**src/rtl/temp_sample_ctrl.sv**
```systemverilog
// temp_sample_ctrl
//   Sequences the on-chip temperature ADC. A free-running timer issues a
//   conversion request every SAMPLE_DIV cycles over a req/ack handshake.
//   2**AVG_LOG2 accepted samples are averaged into one 12-bit reading.
//   The reading drives an over-temperature alarm with hysteresis. A lower
//   code means a hotter die.
//
//   Ports
//     clk        in   1   system clock
//     rst_n      in   1   asynchronous active-low reset
//     enable     in   1   1 = run sampling; 0 = finish current conversion, then idle
//     adc_req    out  1   conversion request, held until ack or timeout
//     adc_ack    in   1   ADC done; adc_data valid this cycle
//     adc_data   in   12  raw ADC temperature code
//     temp_avg   out  12  last averaged reading (12'hFFF after reset)
//     temp_valid out  1   1-cycle pulse when temp_avg updates
//     alarm      out  1   over-temperature flag
//     adc_err    out  1   1-cycle pulse on handshake timeout
//
//   Build option
//     TEMP_ALARM_LATCH_EN : when defined, the alarm is sticky once set and
//                           clears only on rst_n. Default build: hysteresis.
module temp_sample_ctrl #(
  parameter int unsigned SAMPLE_DIV = 50000,
  parameter int unsigned AVG_LOG2   = 2,
  parameter int unsigned TIMEOUT    = 255,
  parameter int unsigned ALARM_CODE = 3625,
  parameter int unsigned HYST       = 16
) (
  input  logic        clk,
  input  logic        rst_n,
  input  logic        enable,
  output logic        adc_req,
  input  logic        adc_ack,
  input  logic [11:0] adc_data,
  output logic [11:0] temp_avg,
  output logic        temp_valid,
  output logic        alarm,
  output logic        adc_err
);

  localparam int unsigned TW = (SAMPLE_DIV > 1) ? $clog2(SAMPLE_DIV) : 1;
  localparam int unsigned WW = (TIMEOUT > 1) ? $clog2(TIMEOUT + 1) : 1;
  localparam int unsigned AW = 12 + AVG_LOG2;
  localparam int unsigned CW = AVG_LOG2 + 1;

  localparam logic [TW-1:0] LP_TIMER_LAST = TW'(SAMPLE_DIV - 1);
  localparam logic [WW-1:0] LP_WAIT_LAST  = WW'(TIMEOUT - 1);
  localparam logic [CW-1:0] LP_CNT_FULL   = CW'(1 << AVG_LOG2);

  typedef enum logic [1:0] {
    S_IDLE  = 2'd0,
    S_REQ   = 2'd1,
    S_ACCUM = 2'd2,
    S_DONE  = 2'd3
  } state_t;

  state_t        r_state;
  logic [TW-1:0] r_timer;
  logic [WW-1:0] r_wait;
  logic [AW-1:0] r_acc;
  logic [CW-1:0] r_cnt;
  logic [11:0]   r_avg;
  logic          r_valid;
  logic          r_alarm;
  logic          r_err;

  logic          w_tick;
  logic          w_timeout;
  logic [CW-1:0] w_cnt_nxt;
  logic          w_last;
  logic [11:0]   w_avg_new;
  logic          w_alarm_nxt;

  // Sample timer: runs only while enabled, so a re-enable always waits a
  // full period before the next request.
  always_ff @(posedge clk or negedge rst_n) begin
    if (!rst_n) begin
      r_timer <= '0;
    end else if (!enable || (r_timer == LP_TIMER_LAST)) begin
      r_timer <= '0;
    end else begin
      r_timer <= r_timer + TW'(1);
    end
  end

  assign w_tick    = enable && (r_timer == LP_TIMER_LAST);
  assign w_timeout = (r_wait == LP_WAIT_LAST);
  assign w_cnt_nxt = r_cnt + CW'(1);
  assign w_last    = (w_cnt_nxt == LP_CNT_FULL);
  assign w_avg_new = 12'(r_acc >> AVG_LOG2);

  // Alarm decision on the freshly computed average.
  always_comb begin
    w_alarm_nxt = r_alarm;
    if ({20'd0, w_avg_new} <= ALARM_CODE) begin
      w_alarm_nxt = 1'b1;
    end
`ifdef TEMP_ALARM_LATCH_EN
`else
    else if ({20'd0, w_avg_new} >= (ALARM_CODE + HYST)) begin
      w_alarm_nxt = 1'b0;
    end
`endif
  end

  // temp_avg, temp_valid and alarm load on the ACCUM->DONE edge so all
  // three are presented together during the DONE cycle.
  always_ff @(posedge clk or negedge rst_n) begin
    if (!rst_n) begin
      r_state <= S_IDLE;
      r_wait  <= '0;
      r_acc   <= '0;
      r_cnt   <= '0;
      r_avg   <= '1;
      r_valid <= 1'b0;
      r_alarm <= 1'b0;
      r_err   <= 1'b0;
    end else begin
      r_valid <= 1'b0;
      r_err   <= 1'b0;
      case (r_state)
        S_IDLE: begin
          // Ticks seen outside IDLE are simply dropped.
          if (w_tick) begin
            r_wait  <= '0;
            r_state <= S_REQ;
          end
        end
        S_REQ: begin
          // An ack on the timeout cycle still counts as a good sample.
          if (adc_ack) begin
            r_acc   <= r_acc + AW'(adc_data);
            r_state <= S_ACCUM;
          end else if (w_timeout) begin
            r_err   <= 1'b1;
            r_acc   <= '0;
            r_cnt   <= '0;
            r_state <= S_IDLE;
          end else begin
            r_wait <= r_wait + WW'(1);
          end
        end
        S_ACCUM: begin
          r_cnt <= w_cnt_nxt;
          if (w_last) begin
            r_avg   <= w_avg_new;
            r_valid <= 1'b1;
            r_alarm <= w_alarm_nxt;
            r_state <= S_DONE;
          end else begin
            r_state <= S_IDLE;
          end
        end
        S_DONE: begin
          r_acc   <= '0;
          r_cnt   <= '0;
          r_state <= S_IDLE;
        end
        default: r_state <= S_IDLE;
      endcase
    end
  end

  assign adc_req    = (r_state == S_REQ);
  assign temp_avg   = r_avg;
  assign temp_valid = r_valid;
  assign alarm      = r_alarm;
  assign adc_err    = r_err;

endmodule

```
**config.mk**
```make
export PLATFORM = ihp-sg13g2
export DESIGN_NAME = temp_sample_ctrl
export DESIGN_NICKNAME = d
export VERILOG_FILES = /design/src/rtl/temp_sample_ctrl.sv
export SDC_FILE = /design/constraint.sdc
export NUM_CORES = 1
export LEC_CHECK = 0
export ABC_AREA = 1
export BUFFER_PORTS_ARGS = -buffer_cell sg13g2_buf_2
export CAP_MARGIN = 40
export CORE_UTILIZATION = 40
export CTS_CLUSTER_DIAMETER = 30
export DETAILED_ROUTE_END_ITERATION = 12
export GPL_TIMING_DRIVEN = 0
export HOLD_SLACK_MARGIN = 0.02
export PLACE_DENSITY = 0.69
export SYNTH_ARGS = -nofsm -noshare
export SYNTH_HDL_FRONTEND = slang
export SYNTH_SLANG_ARGS = --single-unit
```
**constraint.sdc**
```tcl
create_clock -name clk -period 3.3 [get_ports clk]
set_clock_uncertainty 0.15 [all_clocks]
set_input_delay 0.165 -clock clk [delete_from_list [all_inputs] [get_ports clk]]
set_output_delay 0.165 -clock clk [all_outputs]
set_load 0.02 [all_outputs]
```
==> results of run 1 <==
-- placed cells by master (no fill, tap or decap) --
cell type      netlist  layout
xor2_1               5       5
buf_8                0      16
inv_4                2       2
nor2b_1              2       2
a21oi_1             20      20
a22oi_1              1       1
nor4_2               1       1
nor3_1              24      24
dlygate4sd3_1        0       8
o21ai_1             29      29
buf_4                0       1
buf_2                0      31
nor4_1               2       2
nand2_1             67      67
nand2_2             12      12
nor2_2               4       4
a21o_1               1       1
buf_1                5      20
nor2_1              50      50
nor2b_2              1       1
nand3_1             12      12
and2_1               2       2
nand4_1              4       4
dfrbpq_1            58      58
or2_1                2       2
inv_2                5       5
or4_1                1       1
inv_1               59      65
nand2b_1             7       7
-- area by class of cell --
cell class | instances | area, µm²
clock buffers | 17 | 392
inverters | 66 | 379
clock inverters | 6 | 32.7
multi-input cells | 247 | 2120
fillers | 785 | 6790
plain buffers | 5 | 36.3
flip-flops and latches | 58 | 2840
repair buffers | 54 | 521
-- synth_stat cells, drive strengths merged --
cell	instances	share of area, %
nand2	79	11
inv	66	7.0
dfrbpq	58	53
nor2	54	7.6
o21ai	29	4.9
nor3	24	4.0
a21oi	20	3.4
nand3	12	2.0
nand2b	7	1.2
buf	5	0.67
xor2	5	1.3
nand4	4	0.81
nor2b	3	0.57
nor4	3	0.81
and2	2	0.34
or2	2	0.34
a21o	1	0.24
a22oi	1	0.20
or4	1	0.27
-- routing by layer --
layer	share of wire, %	vias up	track usage (%)
Metal2	56	1059	15.4
Metal5	0	-	0
Metal4	1.6	0	0.0203
Metal3	42	33	9.08
Metal1	-	1382	-
-- per-stage QoR --
stage | power [µW] | instance area [µm²] | setup WS [ps] | hold slack, ps
final | 1610 | 6330 | 1240 | 42.7
after global routing | 1660 | 6330 | 939 | 29.2
after CTS | 1610 | 6330 | 1250 | 21.7
after detailed placement | 1040 | 5770 | 1270 | 123
after global placement | 1030 | 5660 | 1410 | 119
after floorplan | 1010 | 5380 | 1630 | 73.7
-- kinds of logic after synthesis --
| group | after synthesis | synth area share (%) |
|---|---|---|
| AOI/OAI and AO/OA | 51 | 8.70 |
| xor gates and xnor gates | 5 | 1.35 |
| buffers and inverters | 71 | 7.72 |
| DFF | 58 | 52.8 |
| and+or+nand+nor | 191 | 29.4 |
-- critical path, delay by kind of cell, from the launching register on --
family	cells	cell delay, ps
buffers and inverters	5	580
AO/OA/AOI/OAI	1	70
flip-flops	1	210
AND/OR/NAND/NOR	6	920
-- registers in the layout (all words and copies together), names as in the netlist --
name        flops
r_state         2
adc_err         1
temp_avg       12
r_acc          14
r_timer        16
r_wait          8
r_cnt           3
temp_valid      1
alarm           1
-- where the power goes --
part | switching, µW | internal, µW
sequential | 6.44 | 957
combinational | 41.0 | 27.9
clock | 203 | 370
total | 251 | 1350
-- worst max-delay path by stage --
stage	to	slack, ps	from	depth (start not counted)
4_1_cts	r_acc[2]	1250	r_state[0]	12
5_1_grt	r_acc[2]	940	r_state[0]	12
3_3_place_gp	r_acc[2]	1410	r_state[0]	11
6_report	r_acc[2]	1240	r_state[0]	12
2_1_floorplan	r_wait[7]	1630	r_timer[0]	17
3_5_place_dp	r_acc[2]	1270	r_state[0]	12
==> reports/qor.csv, run 1 <==
stage;metric;value;unit
critical_path;Critical Path Fanout Max;8;
pwr;Max VDD drop;3.16;mV
clock_network;Reg clk slew, reported paths;30;ps
hold_path;hold path depth;5;
clock_network;CTS sink count;58;
die;Die Width;151;µm
sta;period utilization;62.6;%
detailed_routing;DRT Metal2 WL;5150;µm
layout;Final Util;48.2;%
detailed_routing;routed via count;2474;
critical_path;worst-path cell chain;inv_1, nor2_1, inv_1, nor2_1, nor2_2, inv_2, nor2_1, nor2_1, buf_1, buf_1, nand4_1, o21ai_1;
critical_path;Worst EP required;3340;ps
hold_path;worst hold path type;input pin to register;
layout;fin cells;453;
detailed_routing;Avg WL per Cell;20.2;µm
synth;Yosys cell types;25;
flow_run;maxcap violations;0;
critical_path;Max stage delay on crit path;370;ps
critical_path;CP Data Arrival Time;2100;ps
outcome;status;finished, violations left;
synth;Mapped Cells;376;
grt;antenna violations before repair;0;
die;n_taps;0;
place;Placed Cells;422;
clock_network;number of setup buffers added after CTS;0;
die;DIE AREA;22800;µm²
synth;Syn Std Cell Area;5380;µm²
grt;vias in the first global route;2588;
critical_path;Reg2Reg Launch Point;r_state[0];
die;# rows;30;
sta;RSZ-0062 raised after global routing;false;
die;initial core utilization;41.0;%
place;port bufs;31;
grt;Tot GR Track Use;5.94;%
critical_path;Critical Path End Type;register;
clock_network;CTS tree;done;
sta;# setup viols final;0;
clock_network;CTS resizes;0;
hold_path;Hold EP;r_acc[9];
critical_path;depth of the most critical reg-to-reg path;12;
sta;Tmin final;2060;ps
hold_path;Hold Startpoint;adc_data[8];
detailed_routing;Via density;5.46;
clock_network;Worst-Skew Late Latency;330;ps
grt;remaining global-route overflow;0;
detailed_routing;Iteration-0 DRC Markers;145;
sta;number of hold violations in the final report;0;
critical_path;CP max stage cell;nor2_1;
detailed_routing;Pre-Repair DR Iteration Count;4;
synth;post-synthesis sequential area ratio;52.8;%
sta;max_slew headroom;81.7;%
detailed_routing;Metal4 WL;150;µm
detailed_routing;Routed WL;9140;µm
pwr;P per Cell Area;254;nW/µm²
clock_network;Clock Tree Buf Depth;2;
critical_path;Worst Setup Start Kind;register;
layout;synthesis-to-finish area growth;17.6;%
sta;Slew @ Worst Pin;458;ps
sta;setup_tns;0;ps
die;Die Ht;151;µm
grt;first-pass GRT wire length;15100;µm
sta;Fmax;484;MHz
layout;share of cells above drive strength 1;16.1;%
place;DP HPWL;7020;µm
critical_path;type of the worst setup path;register to register;
detailed_routing;ANT nets after route;0;
detailed_routing;routed length on Metal3;3840;µm
die;# IOs;32;
pwr;leakage power;0.454;µW
layout;diode count;0;
synth;synth warn;1;
clock_network;post-cts hold buffer count;8;
outcome;violated checks;max-fanout violations;
clock_network;Num CTS Buffers;17;
critical_path;Reg2Reg Setup Slack;1240;ps
place;RD Place Congestion;0.473;
sta;max-fanout violation count;1;
die;Core Area;13100;µm²
critical_path;Critical R2R Capture;r_acc[2];
sta;Slew Viols, Final;0;
grt;largest net degree at the start of global routing;17;
synth;synthesized net count;392;
clock_network;H-tree levels;4;
critical_path;CP most frequent cell;nor2_1;
synth;Synth Register Bits;58;
synth;Post-Syn Area per Cell;14.3;µm²
clock_network;Root Buffer;buf_4;
detailed_routing;Remaining DRCs;0;
layout;fin nets;465;
Power figures use the tool's default switching activity.
==> run 2, diff against run 1 <==
==> constraint.sdc (replaced) <==
create_clock -name clk -period 2.1 [get_ports clk]
set_clock_uncertainty 0.15 [all_clocks]
set_input_delay 0.105 -clock clk [delete_from_list [all_inputs] [get_ports clk]]
set_output_delay 0.105 -clock clk [all_outputs]
set_load 0.02 [all_outputs]
==> reports/qor.csv, run 2 (synthesis gave the netlist of run 1 again) <==
stage;metric;value;unit
layout;fin nets;478;
detailed_routing;max layer used;Metal4;
sta;period utilization;90.8;%
clock_network;CTS tree;done;
outcome;status;finished, violations left;
clock_network;H-tree levels;4;
grt;largest net degree at the start of global routing;17;
die;Die Ht;151;µm
pwr;leakage power;0.446;µW
critical_path;type of the worst setup path;register to register;
sta;# setup viols final;0;
sta;max_slew headroom;88.6;%
detailed_routing;Via density;5.40;
outcome;violated checks;max-fanout violations;
place;DP HPWL;7020;µm
layout;share of cells above drive strength 1;16.7;%
layout;most frequent cells in the layout;inv_1 (65), nand2_1 (65), dfrbpq_1 (58), nor2_1 (49), buf_2 (32);
grt;vias in the first global route;2613;
sta;number of hold violations in the final report;0;
place;Setup WS pre-CTS;73.2;ps
detailed_routing;Routed WL;9260;µm
detailed_routing;Avg WL per Cell;19.9;µm
place;Placed Cells;422;
sta;Tmin final;1910;ps
clock_network;Worst-Skew Late Latency;340;ps
critical_path;Worst Setup Start Kind;register;
detailed_routing;DRT Metal2 WL;5270;µm
clock_network;CTS sink count;58;
layout;synthesis-to-finish area growth;20.9;%
detailed_routing;Remaining DRCs;0;
detailed_routing;routed length on Metal3;3880;µm
sta;Hold Slack;40.0;ps
sta;Fmax;524;MHz
layout;Top reg by flops;r_timer;
clock_network;Root Buffer;buf_4;
layout;fin cells;466;
layout;# fillers;776;
die;initial core utilization;41.0;%
die;# IOs;32;
sta;final setup slack of the worst path;193;ps
die;n_taps;0;
layout;number of flip-flops in the largest register;16;
pwr;P per Cell Area;389;nW/µm²
detailed_routing;routed via count;2517;
critical_path;Critical Path End Type;register;
hold_path;worst hold path type;input pin to register;
clock_network;Num CTS Buffers;17;
die;Die Width;151;µm
flow_run;maxcap violations;0;
grt;first-pass GRT wire length;15100;µm
place;RD Place Congestion;0.473;
layout;diode count;0;
pwr;Max VDD drop;5.00;mV
critical_path;CP Data Arrival Time;1970;ps
place;port bufs;31;
die;DIE AREA;22800;µm²
die;# rows;30;
sta;Slew @ Worst Pin;286;ps
critical_path;Worst EP required;2160;ps
detailed_routing;Metal4 WL;103;µm
clock_network;Clock Tree Buf Depth;2;
layout;Reg area;2840;µm²
grt;antenna violations before repair;0;
grt;Tot GR Track Use;5.95;%
detailed_routing;Pre-Repair DR Iteration Count;4;
detailed_routing;Iteration-0 DRC Markers;101;
layout;multi-input logic area;2140;µm²
grt;remaining global-route overflow;0;
detailed_routing;ANT nets after route;0;
critical_path;Critical Path Fanout Max;4;
sta;max-fanout violation count;1;
clock_network;Reg clk slew, reported paths;30;ps
die;Core Area;13100;µm²
sta;Slew Viols, Final;0;
-- run 2: cell types whose count changed in the layout (fill, tap and decap cells not counted), sizes merged --
cell	delta
dlygate4sd3	+7
buf	+6
-- run 2: timing repair --
item | CTS | global route
setup buffers | 0 | 6
hold endpoints to repair | 22 | 0
gates resized for setup | 0 | 4
hold buffers | 15 | 0
setup endpoints to repair | 0 | 9
-- run 2: where the power goes --
part	switching (µW)	internal, µW
Clock	321	582
Combinational	65.9	49.5
Sequential	10.2	1500
Total	398	2130
-- run 2: path summary, 6_finish.rpt --
kind                                   from  slack [ps]     endpoint  depth (start not counted)
worst max-delay path            r_timer[10]         190    r_wait[7]                         14
worst min-delay path            adc_data[9]          40     r_acc[9]                          6
worst max register to register  r_timer[10]         190    r_wait[7]                         14
worst min register to register   r_timer[0]         130   r_timer[0]                          1
max in group asynchronous             rst_n        1110   r_timer[1]                          5
min in group asynchronous             rst_n          90  temp_avg[8]                          3
-- run 2: critical path: stages (launching register included) --
cell and delay, ps:
dfrbpq_1 190, nor2_1 80, nand3_1 100, nor4_2 100
nand3_1 130, o21ai_1 180, nand2_2 80, nor2_2 60
inv_2 50, nor4_2 170, nand2_2 90, nor2_2 100
nand3_1 120, xor2_1 120, nor2_1 60
-- run 2: per-stage QoR --
step / util (%) / area (µm²) / total power (µW) / setup TNS [ps]
3_5_place_dp: 44.0 / 5770 / 1630 / 0
4_1_cts: 49.1 / 6440 / 2540 / 0
3_3_place_gp: 43.2 / 5660 / 1620 / 0
5_1_grt: 49.6 / 6510 / 2610 / -4.06
6_report: 49.6 / 6510 / 2530 / 0
2_1_floorplan: - / 5380 / 1580 / 0
-- run 2: final cells by class --
cell class / count / share of cell area (%)
multi-input cells: 247 / 33.0
repair buffers: 67 / 10.5
clock buffers: 17 / 6.02
clock inverters: 6 / 0.502
inverters: 66 / 5.83
flip-flops and latches: 58 / 43.7
plain buffers: 5 / 0.558
-- run 2: routing by layer --
layer / track usage, % / vias to the layer above
Metal4: 0.0203 / 0
Metal3: 9.06 / 26
Metal5: 0 / -
Metal1: - / 1407
Metal2: 15.5 / 1084
==> run 3, diff against run 2 <==
==> constraint.sdc (replaced) <==
create_clock -name clk -period 1.8 [get_ports clk]
set_clock_uncertainty 0.15 [all_clocks]
set_input_delay 0.09 -clock clk [delete_from_list [all_inputs] [get_ports clk]]
set_output_delay 0.09 -clock clk [all_outputs]
set_load 0.02 [all_outputs]
==> reports/qor.csv, run 3 (synthesis gave the netlist of run 1 again) <==
stage;metric;value;unit
hold_path;hold path depth;5;
clock_network;Root Buffer;buf_4;
die;# IOs;32;
clock_network;Worst-Skew Late Latency;330;ps
pwr;leakage power;0.407;µW
grt;first-pass GRT wire length;17000;µm
sta;# setup viols final;5;
clock_network;H-tree levels;4;
layout;most frequent cells in the layout;buf_1 (92), inv_1 (58), dfrbpq_1 (52), nand2_1 (48), nor2_1 (39);
sta;Slew Viols, Final;0;
die;DIE AREA;22800;µm²
layout;fin nets;557;
layout;share of cells above drive strength 1;25.1;%
die;Die Ht;151;µm
layout;Finished Cell Area;7390;µm²
critical_path;Critical Path End Type;register;
detailed_routing;routed via count;2919;
die;n_taps;0;
hold_path;worst hold path type;input pin to register;
die;Core Area;13100;µm²
grt;vias in the first global route;2937;
critical_path;CP max stage cell;dlygate4sd3_1;
detailed_routing;ANT nets after route;0;
sta;Fmax;540;MHz
detailed_routing;Routed WL;11100;µm
critical_path;depth of the most critical reg-to-reg path;19;
sta;Slew @ Worst Pin;356;ps
layout;Top reg by flops;r_timer;
die;# rows;30;
sta;final setup slack of the worst path;-53.3;ps
outcome;status;finished, violations left;
pwr;Max VDD drop;6.55;mV
clock_network;CTS sink count;58;
critical_path;CP most frequent cell;buf_1;
place;Setup WS pre-CTS;-227;ps
critical_path;Reg2Reg Setup Slack;-40;ps
hold_path;Hold EP;r_acc[10];
detailed_routing;Via density;5.36;
layout;number of flip-flops in the largest register;16;
pwr;total power;3000;µW
grt;largest net degree at the start of global routing;17;
critical_path;Critical Path Fanout Max;2;
layout;synthesis-to-finish area growth;37.3;%
place;RD Place Congestion;0.473;
detailed_routing;Pre-Repair DR Iteration Count;7;
flow_run;maxcap violations;0;
critical_path;Crit path max-delay family;buffers and inverters;
detailed_routing;Remaining DRCs;0;
critical_path;type of the worst setup path;input pin to register;
sta;number of hold violations in the final report;0;
critical_path;Critical R2R Capture;r_acc[2];
critical_path;Reg2Reg Launch Point;r_acc[0];
sta;Tmin final;1850;ps
critical_path;Worst EP required;1840;ps
die;Die Width;151;µm
layout;# fillers;726;
sta;max_slew headroom;85.8;%
critical_path;Worst Setup Start Kind;input pin;
die;initial core utilization;41.0;%
pwr;P per Cell Area;406;nW/µm²
clock_network;Reg clk slew, reported paths;30;ps
hold_path;Hold Startpoint;adc_data[9];
sta;period utilization;103;%
sta;setup_tns;-162;ps
sta;RSZ-0062 raised after global routing;true;
clock_network;Clock Tree Buf Depth;2;
grt;Tot GR Track Use;6.61;%
critical_path;buffers plus inverters on the worst setup path;16;
place;port bufs;31;
grt;antenna violations before repair;0;
detailed_routing;Avg WL per Cell;20.4;µm
critical_path;worst-path cell chain;dlygate4sd3_1, buf_2, nand2_2, o21ai_1, buf_2, buf_1, buf_1, buf_1, buf_1, buf_1, buf_1, buf_1, buf_1, buf_1, buf_1, buf_1, buf_1, buf_1, or2_1, nand4_1, o21ai_1;
clock_network;CTS tree;done;
layout;commonest non-fill, non-tap cell in the layout;buf_1;
grt;remaining global-route overflow;0;
outcome;violated checks;max-fanout violations, negative setup slack;
critical_path;Max stage delay on crit path;350;ps
layout;diode count;0;
critical_path;CP Data Arrival Time;1900;ps
place;placed inst area;5770;µm²
clock_network;Num CTS Buffers;17;
sta;max-fanout violation count;1;
place;DP HPWL;7020;µm
detailed_routing;Iteration-0 DRC Markers;149;
==> run 3: worst min-delay path, stage by stage <==
cell,delay (ps)
buf_2,60
nand2b_1,90
nand2_1,80
o21ai_1,100
o21ai_1,50
==> run 3: where the power goes <==
part | internal, µW | total [µW] | switching (µW)
combinational | 84.0 | 179 | 94.7
clock | 678 | 1050 | 373
sequential | 1760 | 1770 | 11.9
total | 2520 | 3000 | 480
==> run 3: layout make-up <==
type / count / area, µm² / share of cell area (%)
Sequential cell: 58 / 2850 / 38.6
Multi-Input combinational cell: 247 / 2290 / 31.0
Timing Repair Buffer: 146 / 1350 / 18.3
Inverter: 66 / 396 / 5.35
Clock buffer: 17 / 392 / 5.31
Buffer: 5 / 68.9 / 0.933
Clock inverter: 6 / 32.7 / 0.442
==> run 3: per-layer routing <==
metal / global-route usage, % / vias up / routed length (µm)
Metal2: 17.1 / 1271 / 6300
Metal5: 0 / - / 2
Metal1: - / 1567 / -
Metal3: 9.96 / 79 / 4350
Metal4: 0.203 / 2 / 438
==> run 3: worst max-delay path by stage <==
stage / startpoint / to / slack, ps / cells past startpoint
2_1_floorplan: r_timer[0] / r_wait[7] / 130 / 17
3_3_place_gp: r_state[0] / r_acc[2] / -90 / 11
3_5_place_dp: r_state[0] / r_acc[2] / -230 / 12
4_1_cts: r_timer[10] / r_wait[7] / -30 / 14
5_1_grt: r_acc[1] / r_acc[2] / -230 / 19
6_report: adc_data[0] / r_acc[2] / -50 / 21
==> run 3: through the flow <==
stage | utilization, % | instances | hold slack, ps
5_1_grt | 56.3 | 545 | 37.7
4_1_cts | 52.9 | 523 | 21.6
6_report | 56.3 | 545 | 32.2
2_1_floorplan | - | 376 | -1.28
3_5_place_dp | 44.0 | 422 | 80.2
3_3_place_gp | 43.2 | 407 | 79.8
==> run 3: repair_timing <==
item,4_1_cts,5_1_grt
setup endpoints to repair,14,31
hold buffers,15,0
hold endpoints to repair,23,0
setup buffers,63,37
gates resized for setup,14,59
pin swaps,8,22
